<file path="src/rtl/operand_pair_joiner.sv">
// operand_pair_joiner
//   Joins two independent valid/ready/tlast operand streams (A and B) into one
//   lock-stepped stream of (A, B) beat pairs for the parallel FP adder. Each
//   side has its own fall-through FIFO so either producer may run ahead by up
//   to DEPTH beats. When the two heads disagree on tlast, the pair is still
//   emitted (closing the packet), err is set, and the longer side is drained
//   up to and including its own tlast before pairing resumes.
//
// Ports
//   clk, rst                 clock, synchronous active-high reset
//   a/valid_a/ready_a/tlast_a  side-A lanes and handshake
//   b/valid_b/ready_b/tlast_b  side-B lanes and handshake
//   out_a, out_b             paired operands (FIFO heads)
//   valid/ready/tlast        paired-stream handshake
//   err                      sticky tlast-mismatch flag (cleared by rst only)
//   pkt_cnt, mis_cnt         packet / mismatch counters
//
// Build option
//   OPERAND_PAIR_JOINER_STATS_EN: when defined, pkt_cnt (wrapping) and
//   mis_cnt (saturating) are live; otherwise both ports are tied to 0.

// Circular FIFO with fall-through head and registered occupancy count.
module operand_pair_joiner_fifo #(
  parameter int W     = 97,
  parameter int DEPTH = 4
) (
  input  logic         clk,
  input  logic         rst,
  input  logic         push_i,
  input  logic [W-1:0] wdata_i,
  input  logic         pop_i,
  output logic [W-1:0] rdata_o,
  output logic         empty_o,
  output logic         full_o
);
  localparam int AW = $clog2(DEPTH);
  localparam int CW = AW + 1;

  logic [W-1:0]  mem_q [DEPTH];
  logic [AW-1:0] wr_ptr_q, rd_ptr_q;
  logic [CW-1:0] cnt_q;

  // Pointers wrap naturally because DEPTH is a power of two.
  always_ff @(posedge clk) begin
    if (rst) begin
      wr_ptr_q <= '0;
      rd_ptr_q <= '0;
      cnt_q    <= '0;
    end else begin
      if (push_i) wr_ptr_q <= wr_ptr_q + 1'b1;
      if (pop_i)  rd_ptr_q <= rd_ptr_q + 1'b1;
      cnt_q <= cnt_q + CW'(push_i) - CW'(pop_i);
    end
  end

  // Storage needs no reset: only entries counted by cnt_q are ever read.
  always_ff @(posedge clk) begin
    if (push_i) mem_q[wr_ptr_q] <= wdata_i;
  end

  assign rdata_o = mem_q[rd_ptr_q];
  assign empty_o = (cnt_q == '0);
  assign full_o  = (cnt_q == CW'(DEPTH));
endmodule

module operand_pair_joiner #(
  parameter int PARALLELISM = 3,
  parameter int BIT_SIZE    = 32,
  parameter int DEPTH       = 4
) (
  input  logic                clk,
  input  logic                rst,
  input  logic [BIT_SIZE-1:0] a [PARALLELISM-1:0],
  input  logic                valid_a,
  output logic                ready_a,
  input  logic                tlast_a,
  input  logic [BIT_SIZE-1:0] b [PARALLELISM-1:0],
  input  logic                valid_b,
  output logic                ready_b,
  input  logic                tlast_b,
  output logic [BIT_SIZE-1:0] out_a [PARALLELISM-1:0],
  output logic [BIT_SIZE-1:0] out_b [PARALLELISM-1:0],
  output logic                valid,
  input  logic                ready,
  output logic                tlast,
  output logic                err,
  output logic [15:0]         pkt_cnt,
  output logic [15:0]         mis_cnt
);
  localparam int DW = PARALLELISM * BIT_SIZE;
  localparam int EW = DW + 1;  // lanes plus tlast

  typedef enum logic [1:0] {RUN, RESYNC_A, RESYNC_B} state_t;

  state_t        state_q;
  logic          err_q;
  logic [EW-1:0] wdata_a, wdata_b, head_a, head_b;
  logic          empty_a, empty_b, full_a, full_b;
  logic          push_a, push_b, pop_a, pop_b;
  logic          hl_a, hl_b, mism, xfer;

  // Pack lanes and tlast into one FIFO word per side.
  for (genvar l = 0; l < PARALLELISM; l++) begin : g_lane
    assign wdata_a[l*BIT_SIZE +: BIT_SIZE] = a[l];
    assign wdata_b[l*BIT_SIZE +: BIT_SIZE] = b[l];
    assign out_a[l] = head_a[l*BIT_SIZE +: BIT_SIZE];
    assign out_b[l] = head_b[l*BIT_SIZE +: BIT_SIZE];
  end
  assign wdata_a[DW] = tlast_a;
  assign wdata_b[DW] = tlast_b;

  // ready depends only on registered occupancy, never on downstream ready.
  assign ready_a = !full_a && !rst;
  assign ready_b = !full_b && !rst;
  assign push_a  = valid_a && ready_a;
  assign push_b  = valid_b && ready_b;

  operand_pair_joiner_fifo #(.W(EW), .DEPTH(DEPTH)) u_fifo_a (
    .clk(clk), .rst(rst), .push_i(push_a), .wdata_i(wdata_a), .pop_i(pop_a),
    .rdata_o(head_a), .empty_o(empty_a), .full_o(full_a)
  );
  operand_pair_joiner_fifo #(.W(EW), .DEPTH(DEPTH)) u_fifo_b (
    .clk(clk), .rst(rst), .push_i(push_b), .wdata_i(wdata_b), .pop_i(pop_b),
    .rdata_o(head_b), .empty_o(empty_b), .full_o(full_b)
  );

  assign hl_a = head_a[DW];
  assign hl_b = head_b[DW];
  assign mism = hl_a ^ hl_b;

  // On disagreement the pair still closes the packet, hence the OR.
  assign valid = (state_q == RUN) && !empty_a && !empty_b && !rst;
  assign tlast = valid && (hl_a || hl_b);
  assign xfer  = valid && ready;

  // Resync drains the longer side regardless of downstream ready.
  assign pop_a = xfer || ((state_q == RESYNC_A) && !empty_a);
  assign pop_b = xfer || ((state_q == RESYNC_B) && !empty_b);

  always_ff @(posedge clk) begin
    if (rst) begin
      state_q <= RUN;
      err_q   <= 1'b0;
    end else begin
      case (state_q)
        RUN: begin
          if (xfer && mism) begin
            err_q   <= 1'b1;
            // The side whose head lacked tlast still has beats of this packet.
            state_q <= hl_a ? RESYNC_B : RESYNC_A;
          end
        end
        RESYNC_A: if (!empty_a && hl_a) state_q <= RUN;
        RESYNC_B: if (!empty_b && hl_b) state_q <= RUN;
        default:  state_q <= RUN;
      endcase
    end
  end

  assign err = err_q;

`ifdef OPERAND_PAIR_JOINER_STATS_EN
  logic [15:0] pkt_cnt_q, pkt_cnt_d, mis_cnt_q, mis_cnt_d;

  always_comb begin
    pkt_cnt_d = pkt_cnt_q;
    mis_cnt_d = mis_cnt_q;
    // tlast covers both agreed ends and mismatch-closed packets.
    if (xfer && tlast) pkt_cnt_d = pkt_cnt_q + 16'd1;
    if (xfer && mism && (mis_cnt_q != 16'hFFFF)) mis_cnt_d = mis_cnt_q + 16'd1;
  end

  always_ff @(posedge clk) begin
    if (rst) begin
      pkt_cnt_q <= '0;
      mis_cnt_q <= '0;
    end else begin
      pkt_cnt_q <= pkt_cnt_d;
      mis_cnt_q <= mis_cnt_d;
    end
  end

  assign pkt_cnt = pkt_cnt_q;
  assign mis_cnt = mis_cnt_q;
`else
  assign pkt_cnt = '0;
  assign mis_cnt = '0;
`endif
endmodule

</file>
<file path="config.mk">
export PLATFORM = asap7
export DESIGN_NAME = operand_pair_joiner
export DESIGN_NICKNAME = d
export VERILOG_FILES = /design/src/rtl/operand_pair_joiner.sv
export SDC_FILE = /design/constraint.sdc
export NUM_CORES = 1
export LEC_CHECK = 0
export ABC_CLOCK_PERIOD_IN_PS = 360
export BUFFER_PORTS_ARGS = -buffer_cell BUFx2_ASAP7_75t_R
export CORE_MARGIN = 2
export CORE_UTILIZATION = 50
export CORNER = TC
export CTS_CLUSTER_DIAMETER = 8
export DETAILED_ROUTE_END_ITERATION = 10
export HOLD_SLACK_MARGIN = 5.0
export PLACE_DENSITY_LB_ADDON = 0.3
export SYNTH_ARGS = -nofsm -noshare
export SYNTH_HDL_FRONTEND = slang
export SYNTH_SLANG_ARGS = --single-unit
export TNS_END_PERCENT = 1
</file>
<file path="constraint.sdc">
# times in ps, capacitances in fF
create_clock -name clk -period 360 [get_ports clk]
set_clock_uncertainty 5 [all_clocks]
set_input_delay 36 -clock clk [delete_from_list [all_inputs] [get_ports clk]]
set_output_delay 36 -clock clk [all_outputs]
set_load 5 [all_outputs]
</file>
# After elaboration in Yosys (flattened, before gate mapping)

Memories as Yosys holds them, arrays and structs flattened. A register that Yosys moved wholly into a read port is not among the register bits.
Cells that the tools add are included.

Shift-type cells: 0
Equal/unequal tests: 7
Bitwise logic cells: 1
Add/sub/neg operators: 8
Multiply operators: 0
Div/mod/pow operators: 0
Reductions and logical operators: 27
Muxes and demuxes: 13
$lt $le $gt $ge: 0

Operators by type and width:

| operator                                              | count |
|---|---|
| 2-to-1 mux 2 bit                                      | 8 |
| logical AND 1 bit                                     | 14 |
| adder 2 x 1 -> 2 bit, second input constant           | 4 |
| adder 3 x 1 -> 3 bit                                  | 2 |
| equality test 3 bit, second input constant            | 2 |
| zero test 3 bit                                       | 2 |
| inequality test 2 x 1 -> 1 bit, second input constant | 3 |
| case mux 2 bit (3 select lines)                       | 1 |
| subtractor 3 x 1 -> 3 bit                             | 2 |
| zero test 1 bit                                       | 5 |
| 2-to-1 mux 1 bit                                      | 4 |
| logical OR 1 bit                                      | 3 |
| AND reduction 3 bit                                   | 1 |
| equality test 2 x 1 -> 1 bit, second input constant   | 1 |
| equality test 2 bit, second input constant            | 1 |
| zero test 2 bit                                       | 1 |
| AND reduction 2 bit                                   | 1 |
| bitwise XOR 1 bit                                     | 1 |

Flip-flop bits (word level): 17
Output and inout port bits: 229
Input bits: 199
Memory bits (read-only): 0
Latch bits: 0
RAM bits: 776
Word-level logic and storage cells: 66
Memories kept: 2

Memories:

| name           | words | bits a word | read ports | clocked after memory_dff | write ports | line | RTL |
|---|---|---|---|---|---|---|---|
| u_fifo_a.mem_q | 4     | 97          | 1          | 1                        | 1           | 39   | `logic [W-1:0] mem_q [DEPTH];` |
| u_fifo_b.mem_q | 4     | 97          | 1          | 1                        | 1           | 39   |  |

# Depth between registers and ports, before layout

Gate-level depths: netlist of the first run.

Depth after elaboration: 9
Depth in mapped cells: 10
Gate-level depth less buffers: 9

# By module

From an unflattened synthesis of the first run, not the netlist that was laid out.

Cells, all modules: 4627
Area total of the unflattened synthesis: 552.363 um2

By module, submodules not included:

| module                   | cells each | area each (um2) | times used |
|---|---|---|---|
| operand_pair_joiner_fifo | 2282       | 273.317         | 2 |
| operand_pair_joiner      | 63         | 5.730           | 1 |

# Least setup slack after synthesis of the first run

Ideal clock, no wire load.

Path kind: register to register
From: reg u_fifo_b.cnt_q[1]
To: reg u_fifo_a.cnt_q[2]
Data required time: 337.7 ps
Data arrival time: 334.0 ps
Slack: 3.7 ps
Buffers on the path: 1
Stages on the path, launching flop included: 11
Cell sequence: DFFHQNx1 -> AND3x1 -> OA31x2 -> OR3x1 -> BUFx2 -> NAND2x1 -> AND2x2 -> FAx1 -> XNOR2x2 -> XNOR2x2 -> AND2x2

Cells in the longest elaborated chain, start to end: 7

RTL lines:

| item                            | line | RTL |
|---|---|---|
| from (decl)                     | 41   | `logic [CW-1:0] cnt_q;` |
| from (signal assigned)          | 52   | `cnt_q <= cnt_q + CW'(push_i) - CW'(pop_i);` |
| zero test 3 bit                 | 62   | `assign empty_o = (cnt_q == '0);` |
| zero test 1 bit                 | 132  | `assign valid = (state_q == RUN) && !empty_a && !empty_b && !rst;` |
| logical AND 1 bit (2 in series) | 132  |  |
| logical AND 1 bit               | 134  | `assign xfer = valid && ready;` |
| logical OR 1 bit                | 137  | `assign pop_a = xfer \|\| ((state_q == RESYNC_A) && !empty_a);` |
| subtractor 3 x 1 -> 3 bit       | 52   |  |
| to (signal assigned)            | 52   |  |
| to (decl)                       | 41   |  |

No other way between the ends.
A chain may end at the register's enable or synchronous reset.

==> impl_metrics.json, run 1 <==
{
  "outcome": "finished with violations",
  "violations": "negative setup slack",
  "grt_max_degree": 99,
  "ys_warn_count": 1,
  "area_delta_synth_final_pct": 23.63,
  "crit_slowest_cell": "DFFHQNx3",
  "period_minus_slack_ps": 420.2,
  "leakagePower_uw": 0.6132,
  "ys_types": 34,
  "synth_xor_area_frac": 0.002442,
  "ir_worst_vdd_uv": 11940,
  "fin_hold_ws_ps": 16.05,
  "fin_nets": 5518,
  "grt_pass1_wl_um": 17960,
  "place_inst": 4554,
  "dr_wl_m4_um": 1322,
  "cpPeakStageDelay_ps": 74,
  "worst_ep_required_time_ps": 319,
  "portBuffers": 395,
  "async_flop_share": 0,
  "worst_slew_pin_slew_ps": 247.5,
  "grt_pass1_vias": 35095,
  "seq_area_frac_synth": 0.4423,
  "wl_m2_um": 4401,
  "hold_class": "input port to flip-flop",
  "insertion_delay_ps": 105,
  "overflow": 0,
  "clock_path_buffers": 3,
  "grt_use_total": 0.1011,
  "antennaDiodeCount": 0,
  "final_cell_mix": "BUFx2, AO21x1, NOR2x1",
  "crit_chain": "BUFx10, AO21x1, BUFx3",
  "start_util": 0.5055,
  "max_cap_violations": 0,
  "hold_viol": 0,
  "dp.final_hpwl_um": 6752,
  "row_count": 119,
  "cts_buffers": 50,
  "cts.clk_slew.worst_paths_ps": 16,
  "power.density_mw_per_mm2": 18350,
  "synth_simple_gate_area_share": 0.2039,
  "synth_fa_ha_area_frac": 0.0007770,
  "die_area_mm2": 0.001326,
  "max-slew-margin-rel": 0.2265,
  "synth_comb_area_leader": "compound AO/OA/AOI/OAI gates",
  "first_pass_iters": 4,
  "slew_violations": 0,
  "clkSinkCount": 797,
  "wl_m3_um": 5631,
  "drt_iter0_markers": 1018,
  "fmaxAchievable_ghz": 2.380,
  "syn_avg_cell_area_um2": 0.1294,
  "setup_slack_ps": -60.22,
  "critPathBufInv": 2,
  "dr_total_vias": 38388,
  "worstSetupPathType": "flip-flop to primary output",
  "die_h_um": 36.42,
  "drive_gt1_frac": 0.3753,
  "htreeDepth": 2,
  "crit_path_end_kind": "primary output",
  "synth-compound-area-share": 0.2503,
  "finalCritPeriodShare": 1.167,
  "setup-violations-final": 217,
  "io_pins": 428,
  "cts_tree": "done",
  "routed_wl_um": 11740,
  "avgViaCountPerCell": 6.787,
  "place_congestion": 0.5499,
  "rsz0062_at_grt": "yes",
  "final_cell_count_no_fill": 5656,
  "syn_area_um2": 525.4,
  "die_x_um": 36.42,
  "worstPathArrival_ps": 379,
  "cts.root.buffer_cell": "BUFx8",
  "layout_commonest_cell": "BUFx2",
  "critPathMaxFanout": 98,
  "post_drt_wl_per_cell_um": 2.076,
  "route.detailed.drc": 0,
  "fillCellCount": 5040,
  "antenna_left": 0,
  "syn_inst": 4060,
  "synth-seq-cells": 797,
  "ys.flop_type": "DFFHQNx1",
  "crit_family": "flip-flops",
  "worstSetupStartpointType": "flip-flop",
  "core_area_mm2": 0.001039,
  "total_power_uw": 11920
}
[timing repair]
item | CTS | global route
setup endpoints to repair | 193 | 294
pin swaps | 27 | 66
endpoints found under the hold margin | 792 | 44
resized for setup | 296 | 51
setup buffers | 7 | 6
hold buffers | 935 | 37
gates cloned | 14 | 11
[layout make-up]
class,instances,area (um^2),share of cell area
inverter,305,13.52,0.02081
clock inverter,23,4.957,0.007632
multi-input combinational,2615,241.0,0.3711
timing repair buffer,1516,128.7,0.1981
clock buffer,70,18.75,0.02887
tap,298,8.690,0.01338
sequential,797,232.5,0.3580
tie,32,1.400,0.002155
[report_power, final]
part           switching [uW]  leakage [uW]  internal, uW
combinational            1970         0.400          2460
clock                    1040        0.0333          1140
sequential                809         0.180          4500
total                    3810         0.613          8110
[sequential cells by signal (all words and copies together) (netlist names), named ones only]
name / count
u_fifo_b.rd_ptr_q: 2
u_fifo_b.cnt_q: 3
u_fifo_b.mem_q: 388
state_q: 2
u_fifo_a.mem_q: 388
u_fifo_a.rd_ptr_q: 2
err: 1
u_fifo_a.cnt_q: 3
u_fifo_b.wr_ptr_q: 2
u_fifo_a.wr_ptr_q: 2
[layer usage]
layer | share of wire | track usage | vias to the layer above
M7 | 0 | 0 | -
M3 | 0.48 | 0.2070 | 2021
M4 | 0.11 | 0.03187 | 322
M1 | - | - | 15680
M2 | 0.37 | 0.2331 | 20363
M5 | 0.033 | 0.02041 | 2
M6 | 0 | 0 | 0
[cells in the mapped netlist (4+ instances only)]
cell type	instances	area (um^2)
NOR2x1	871	76.20
AND3x1	21	1.837
OR3x1	4	0.3499
XNOR2x2	6	0.9623
DFFHQNx1	797	232.4
BUFx3	86	7.523
NAND2x1	206	18.02
OA211x2	197	22.98
INVx1	304	13.30
BUFx12f	62	16.27
OAI21x1	102	11.90
BUFx6f	12	1.750
AO21x1	1019	89.14
BUFx4f	11	1.283
AND2x2	12	1.050
OR2x2	97	8.486
BUFx2	171	12.47
OA21x2	13	1.327
AO21x2	47	4.797
[path summary, 6_finish.rpt]
kind | to | cells after the start | slack, ps | startpoint
max | out_a[49] | 3 | -60 | flip-flop
min | u_fifo_b.cnt_q[0] | 5 | 16 | valid_b
max reg2reg | u_fifo_a.mem_q[1][30] | 8 | -14 | u_fifo_a.cnt_q[1]
min reg2reg | u_fifo_b.mem_q[3][96] | 1 | 47 | u_fifo_b.mem_q[3][96]
[stage by stage]
step	TNS [ps]	instance area [um^2]	util	setup slack, ps
final	-6129	649.6	0.6250	-60.22
after global routing	-9839	649.6	0.6250	-74.54
after CTS	-6683	643.3	0.6190	-41.08
after detailed placement	0	540.6	0.5202	13.57
after global placement	0	540.6	0.5202	13.46
after floorplan	0	526.7	-	3.684
[worst reg2reg max path: stages, from the launching register on]
cell and delay, ps:
DFFHQNx1 63, BUFx3 29, NAND2x1 12, OA211x2 49, AND3x4 44, BUFx24 33, NOR2x2 83, AO21x1 21
BUFx2 19
[logic make-up (layout without fill, tap and decap cells)]
group | Yosys count | in the layout
AOI/OAI and AO/OA | 1385 | 1385
xor gates and xnor gates | 8 | 8
adders and majority gates | 2 | 2
buffers and inverters | 647 | 1914
DFF | 797 | 797
other | 1 | 32
and+or+nand+nor | 1220 | 1220
No activity file was read; power rests on OpenSTA's default activity.
==> run 2, diff against run 1 <==
--- a/config.mk
+++ b/config.mk
@@ -14,6 +14,7 @@
 export DETAILED_ROUTE_END_ITERATION = 10
 export HOLD_SLACK_MARGIN = 5.0
 export PLACE_DENSITY_LB_ADDON = 0.3
+export SKIP_LAST_GASP = 1
 export SYNTH_ARGS = -nofsm -noshare
 export SYNTH_HDL_FRONTEND = slang
 export SYNTH_SLANG_ARGS = --single-unit
==> impl_metrics.json, run 2 (synthesis gave the netlist of run 1 again) <==
{
  "grt_max_degree": 99,
  "drive_gt1_frac": 0.3715,
  "wl_m2_um": 4378,
  "crit_family": "compound AO/OA/AOI/OAI gates",
  "antennaDiodeCount": 0,
  "cts_tree": "done",
  "routed_wl_um": 11570,
  "grt_pass1_vias": 35044,
  "final_cell_mix": "BUFx2, AO21x1, NOR2x1",
  "total_power_uw": 11820,
  "grt_pass1_wl_um": 17850,
  "worstSetupPathType": "flip-flop to primary output",
  "cpPeakStageDelay_ps": 74,
  "worstSetupStartpointType": "flip-flop",
  "die_x_um": 36.42,
  "slew_violations": 0,
  "ir_worst_vdd_uv": 11930,
  "wl_m3_um": 5494,
  "leakagePower_uw": 0.6031,
  "worst_slew_pin_slew_ps": 238.2,
  "dr_total_vias": 38202,
  "place_congestion": 0.5499,
  "fmaxAchievable_ghz": 2.329,
  "rsz0062_at_grt": "yes",
  "setup_tns_ps": -8465,
  "power.density_mw_per_mm2": 18310,
  "worstPathArrival_ps": 388,
  "crit_slowest_cell": "OA211x2",
  "dr_wl_m4_um": 1302,
  "hold_class": "input port to flip-flop",
  "antenna_left": 0,
  "dp.final_hpwl_um": 6752,
  "avgViaCountPerCell": 6.763,
  "start_util": 0.5055,
  "period_minus_slack_ps": 429.4,
  "grt_use_total": 0.1004,
  "critPathBufInv": 3,
  "insertion_delay_ps": 105,
  "cts.root.buffer_cell": "BUFx8",
  "max_cap_violations": 0,
  "cts_buffers": 50,
  "portBuffers": 395,
  "crit_path_end_kind": "primary output",
  "area_delta_synth_final_pct": 22.83,
  "core_area_mm2": 0.001039,
  "die_area_mm2": 0.001326,
  "max-slew-margin-rel": 0.2557,
  "cts.clk_slew.worst_paths_ps": 16,
  "clock_path_buffers": 3,
  "overflow": 0,
  "setup_slack_ps": -69.37,
  "critPathMaxFanout": 72,
  "crit_chain": "INVx2, BUFx12f, OA211x2, AO21x1, BUFx3",
  "fin_nets": 5511,
  "hold_viol": 0,
  "violations": "negative setup slack",
  "finalCritPeriodShare": 1.193,
  "post_drt_wl_per_cell_um": 2.048,
  "route.detailed.drc": 0,
  "clkSinkCount": 797,
  "first_pass_iters": 4,
  "outcome": "finished with violations",
  "htreeDepth": 2,
  "layout_commonest_cell": "BUFx2",
  "io_pins": 428,
  "top_regs": "u_fifo_a.mem_q: 388 flops, u_fifo_b.mem_q: 388 flops",
  "die_h_um": 36.42,
  "drt_iter0_markers": 940,
  "row_count": 119,
  "worst_ep_required_time_ps": 319,
  "setup-violations-final": 264
}
-- run 2: power breakdown --
group          internal, uW  switching (uW)  total, uW
Sequential             4500             804       5310
Clock                  1140            1040       2180
Combinational          2370            1960       4330
-- run 2: cell type report --
type,count,area (um^2)
clock buffers,70,18.75
clock inverters,23,4.957
fillers,5078,393.9
inverters,305,13.44
multi-input cells,2615,240.3
flip-flops and latches,797,232.5
well taps,298,8.690
tie cells,32,1.400
repair buffers,1509,125.3
-- run 2: what timing repair did --
item,4_1_cts,5_1_grt
pin swaps,4,16
setup buffers,7,2
endpoints found under the hold margin,792,44
setup endpoints to repair,193,283
gates cloned,14,7
gates resized for setup,158,34
hold buffers,935,37
-- run 2: stage by stage --
step	hold WS (ps)	instance area, um^2	cells	worst slack (ps)	util
after floorplan	38.17	526.7	4091	3.684	-
after global placement	46.94	540.6	4554	13.46	0.5202
after detailed placement	47.40	540.6	4554	13.57	0.5202
after CTS	-53.63	640.9	5603	-41.21	0.6167
after global routing	7.948	645.4	5649	-92.02	0.6210
final	15.02	645.4	5649	-69.37	0.6210
-- run 2: path summary, 6_finish.rpt --
kind / start / slack (ps) / end / depth (start not counted)
max: flip-flop / -69 / out_b[7] / 5
min: valid_a / 15 / u_fifo_a.cnt_q[0] / 5
max reg2reg: u_fifo_a.cnt_q[1] / -38 / u_fifo_a.mem_q[1][30] / 8
min reg2reg: u_fifo_b.mem_q[2][96] / 47 / u_fifo_b.mem_q[2][96] / 1
-- run 2: layer usage --
layer / vias to the layer above / track usage
M7: - / 0
M6: 0 / 0
M4: 311 / 0.03285
M5: 2 / 0.01993
M2: 20145 / 0.2301
M1: 15666 / -
M3: 2078 / 0.2059
-- run 2: worst min-delay path, cell delays in order --
cell and delay, ps:
BUFx2 15, BUFx2 17, OA211x2 35, NOR2x1 12, AO21x1 20
==> run 3, diff against run 2 <==
--- a/config.mk
+++ b/config.mk
@@ -5,7 +5,7 @@
 export SDC_FILE = /design/constraint.sdc
 export NUM_CORES = 1
 export LEC_CHECK = 0
-export ABC_CLOCK_PERIOD_IN_PS = 360
+export ABC_CLOCK_PERIOD_IN_PS = 530
 export BUFFER_PORTS_ARGS = -buffer_cell BUFx2_ASAP7_75t_R
 export CORE_MARGIN = 2
 export CORE_UTILIZATION = 50
==> constraint.sdc (replaced) <==
# times in ps, capacitances in fF
create_clock -name clk -period 530 [get_ports clk]
set_clock_uncertainty 5 [all_clocks]
set_input_delay 53 -clock clk [delete_from_list [all_inputs] [get_ports clk]]
set_output_delay 53 -clock clk [all_outputs]
set_load 5 [all_outputs]
==> impl_metrics.json, run 3 (synthesis gave the netlist of run 1 again) <==
{
  "dp.final_hpwl_um": 6483,
  "critPathMaxFanout": 50,
  "avgViaCountPerCell": 6.766,
  "cts_resized": 0,
  "worst_slew_pin_slew_ps": 275.5,
  "worst_ep_required_time_ps": 472,
  "die_h_um": 36.42,
  "core_area_mm2": 0.001039,
  "fin_nets": 5234,
  "top_regs": "u_fifo_a.mem_q: 388 flops, u_fifo_b.mem_q: 388 flops",
  "leakagePower_uw": 0.5425,
  "crit_family": "flip-flops",
  "ir_worst_vdd_uv": 7181,
  "finish.utilization": 0.5906,
  "clock_path_buffers": 3,
  "route.detailed.drc": 0,
  "cts_buffers": 49,
  "critPathBufInv": 2,
  "holdCritStartpoint": "ready",
  "setup_tns_ps": 0,
  "outcome": "completed",
  "slew_violations": 0,
  "cts_tree": "done",
  "die_area_mm2": 0.001326,
  "crit_slowest_cell": "DFFHQNx3",
  "worstSetupPathType": "flip-flop to primary output",
  "cts.root.buffer_cell": "BUFx8",
  "layout_commonest_cell": "BUFx2",
  "grt_use_total": 0.09491,
  "cts.clk_slew.worst_paths_ps": 17,
  "io_pins": 428,
  "antennaDiodeCount": 0,
  "overflow": 0,
  "r2r-start": "u_fifo_b.cnt_q[1]",
  "postCtsSetupRepairBufs": 0,
  "dr_total_vias": 36333,
  "drive_gt1_frac": 0.3369,
  "grt_max_degree": 195,
  "worstSetupStartpointType": "flip-flop",
  "power.density_mw_per_mm2": 12930,
  "crit_chain": "BUFx10, OA211x2, AO21x1, BUFx2",
  "setup-violations-final": 0,
  "post_drt_wl_per_cell_um": 2.011,
  "rsz0062_at_grt": "no",
  "grt_pass1_wl_um": 16940,
  "worstPathArrival_ps": 440,
  "insertion_delay_ps": 106,
  "hold_class": "input port to flip-flop",
  "clkSinkCount": 797,
  "antenna_left": 0,
  "htreeDepth": 2,
  "place_congestion": 0.5450,
  "portBuffers": 395,
  "first_pass_iters": 4,
  "final_cell_mix": "BUFx2, AO21x1, NOR2x1",
  "crit_path_end_kind": "primary output",
  "max-slew-margin-rel": 0.1389,
  "cpPeakStageDelay_ps": 135,
  "routed_wl_um": 10800,
  "area_delta_synth_final_pct": 16.82,
  "hold_viol": 0,
  "finalCritPeriodShare": 0.9393,
  "drt_iter0_markers": 863,
  "grt_pass1_vias": 33288,
  "row_count": 119,
  "period_minus_slack_ps": 497.8,
  "die_x_um": 36.42,
  "fmaxAchievable_ghz": 2.009,
  "max_cap_violations": 0,
  "start_util": 0.5055
}
## run 3: cell types whose count changed in the layout (fill, tap and decap cells not counted), sizes merged
cell	delta
INV	-1
BUF	-274
CKINVDC	-4
## run 3: metrics by stage
step / total power, uW / cell area (um^2) / hold WS [ps] / setup WS [ps] / cells
global placement: 6242 / 532.3 / 46.66 / 149.0 / 4493
floorplan: 5833 / 526.7 / 45.25 / 173.7 / 4091
finish: 7934 / 613.7 / 15.30 / 32.17 / 5370
CTS: 7952 / 612.1 / 6.234 / 31.27 / 5366
global route: 8190 / 613.7 / 6.939 / 11.44 / 5370
detailed placement: 6257 / 532.3 / 46.95 / 147.0 / 4493
## run 3: layout make-up
cell class	count	area, um^2
fill	5156	425.5
tap	298	8.690
timing repair buffer	1233	94.71
sequential	797	232.5
inverter	305	13.43
clock buffer	72	19.30
multi-input combinational	2615	240.3
tie	32	1.400
clock inverter	18	3.397
## run 3: per-layer routing
layer	vias to the layer above	global-route usage	routed length [um]
M5	0	0.01854	373
M6	0	0	0
M4	311	0.02976	1129
M7	-	0	0
M2	19234	0.2257	4243
M3	1679	0.1889	5051
M1	15109	-	-
## run 3: timing repair
action | CTS | global route
setup endpoints to repair | 0 | 10
hold buffers | 783 | 0
endpoints found under the hold margin | 791 | 0
## run 3: tightest hold or removal path, stage by stage
cell,delay (ps)
BUFx2,17
AND5x1,27
AO21x1,24
AND2x2,18
## run 3: worst paths after layout
path,end,slack [ps],cells past startpoint
max,out_b[46],32,4
min,state_q[0],15,4
max reg2reg,u_fifo_b.mem_q[0][18],49,8
min reg2reg,u_fifo_b.mem_q[3][96],47,1
## run 3: power breakdown
| group | switching, uW | total [uW] | leakage, uW | internal, uW |
|---|---|---|---|---|
| combinational | 1310 | 2860 | 0.330 | 1550 |
| clock | 682 | 1470 | 0.0330 | 789 |
| sequential | 546 | 3610 | 0.180 | 3060 |
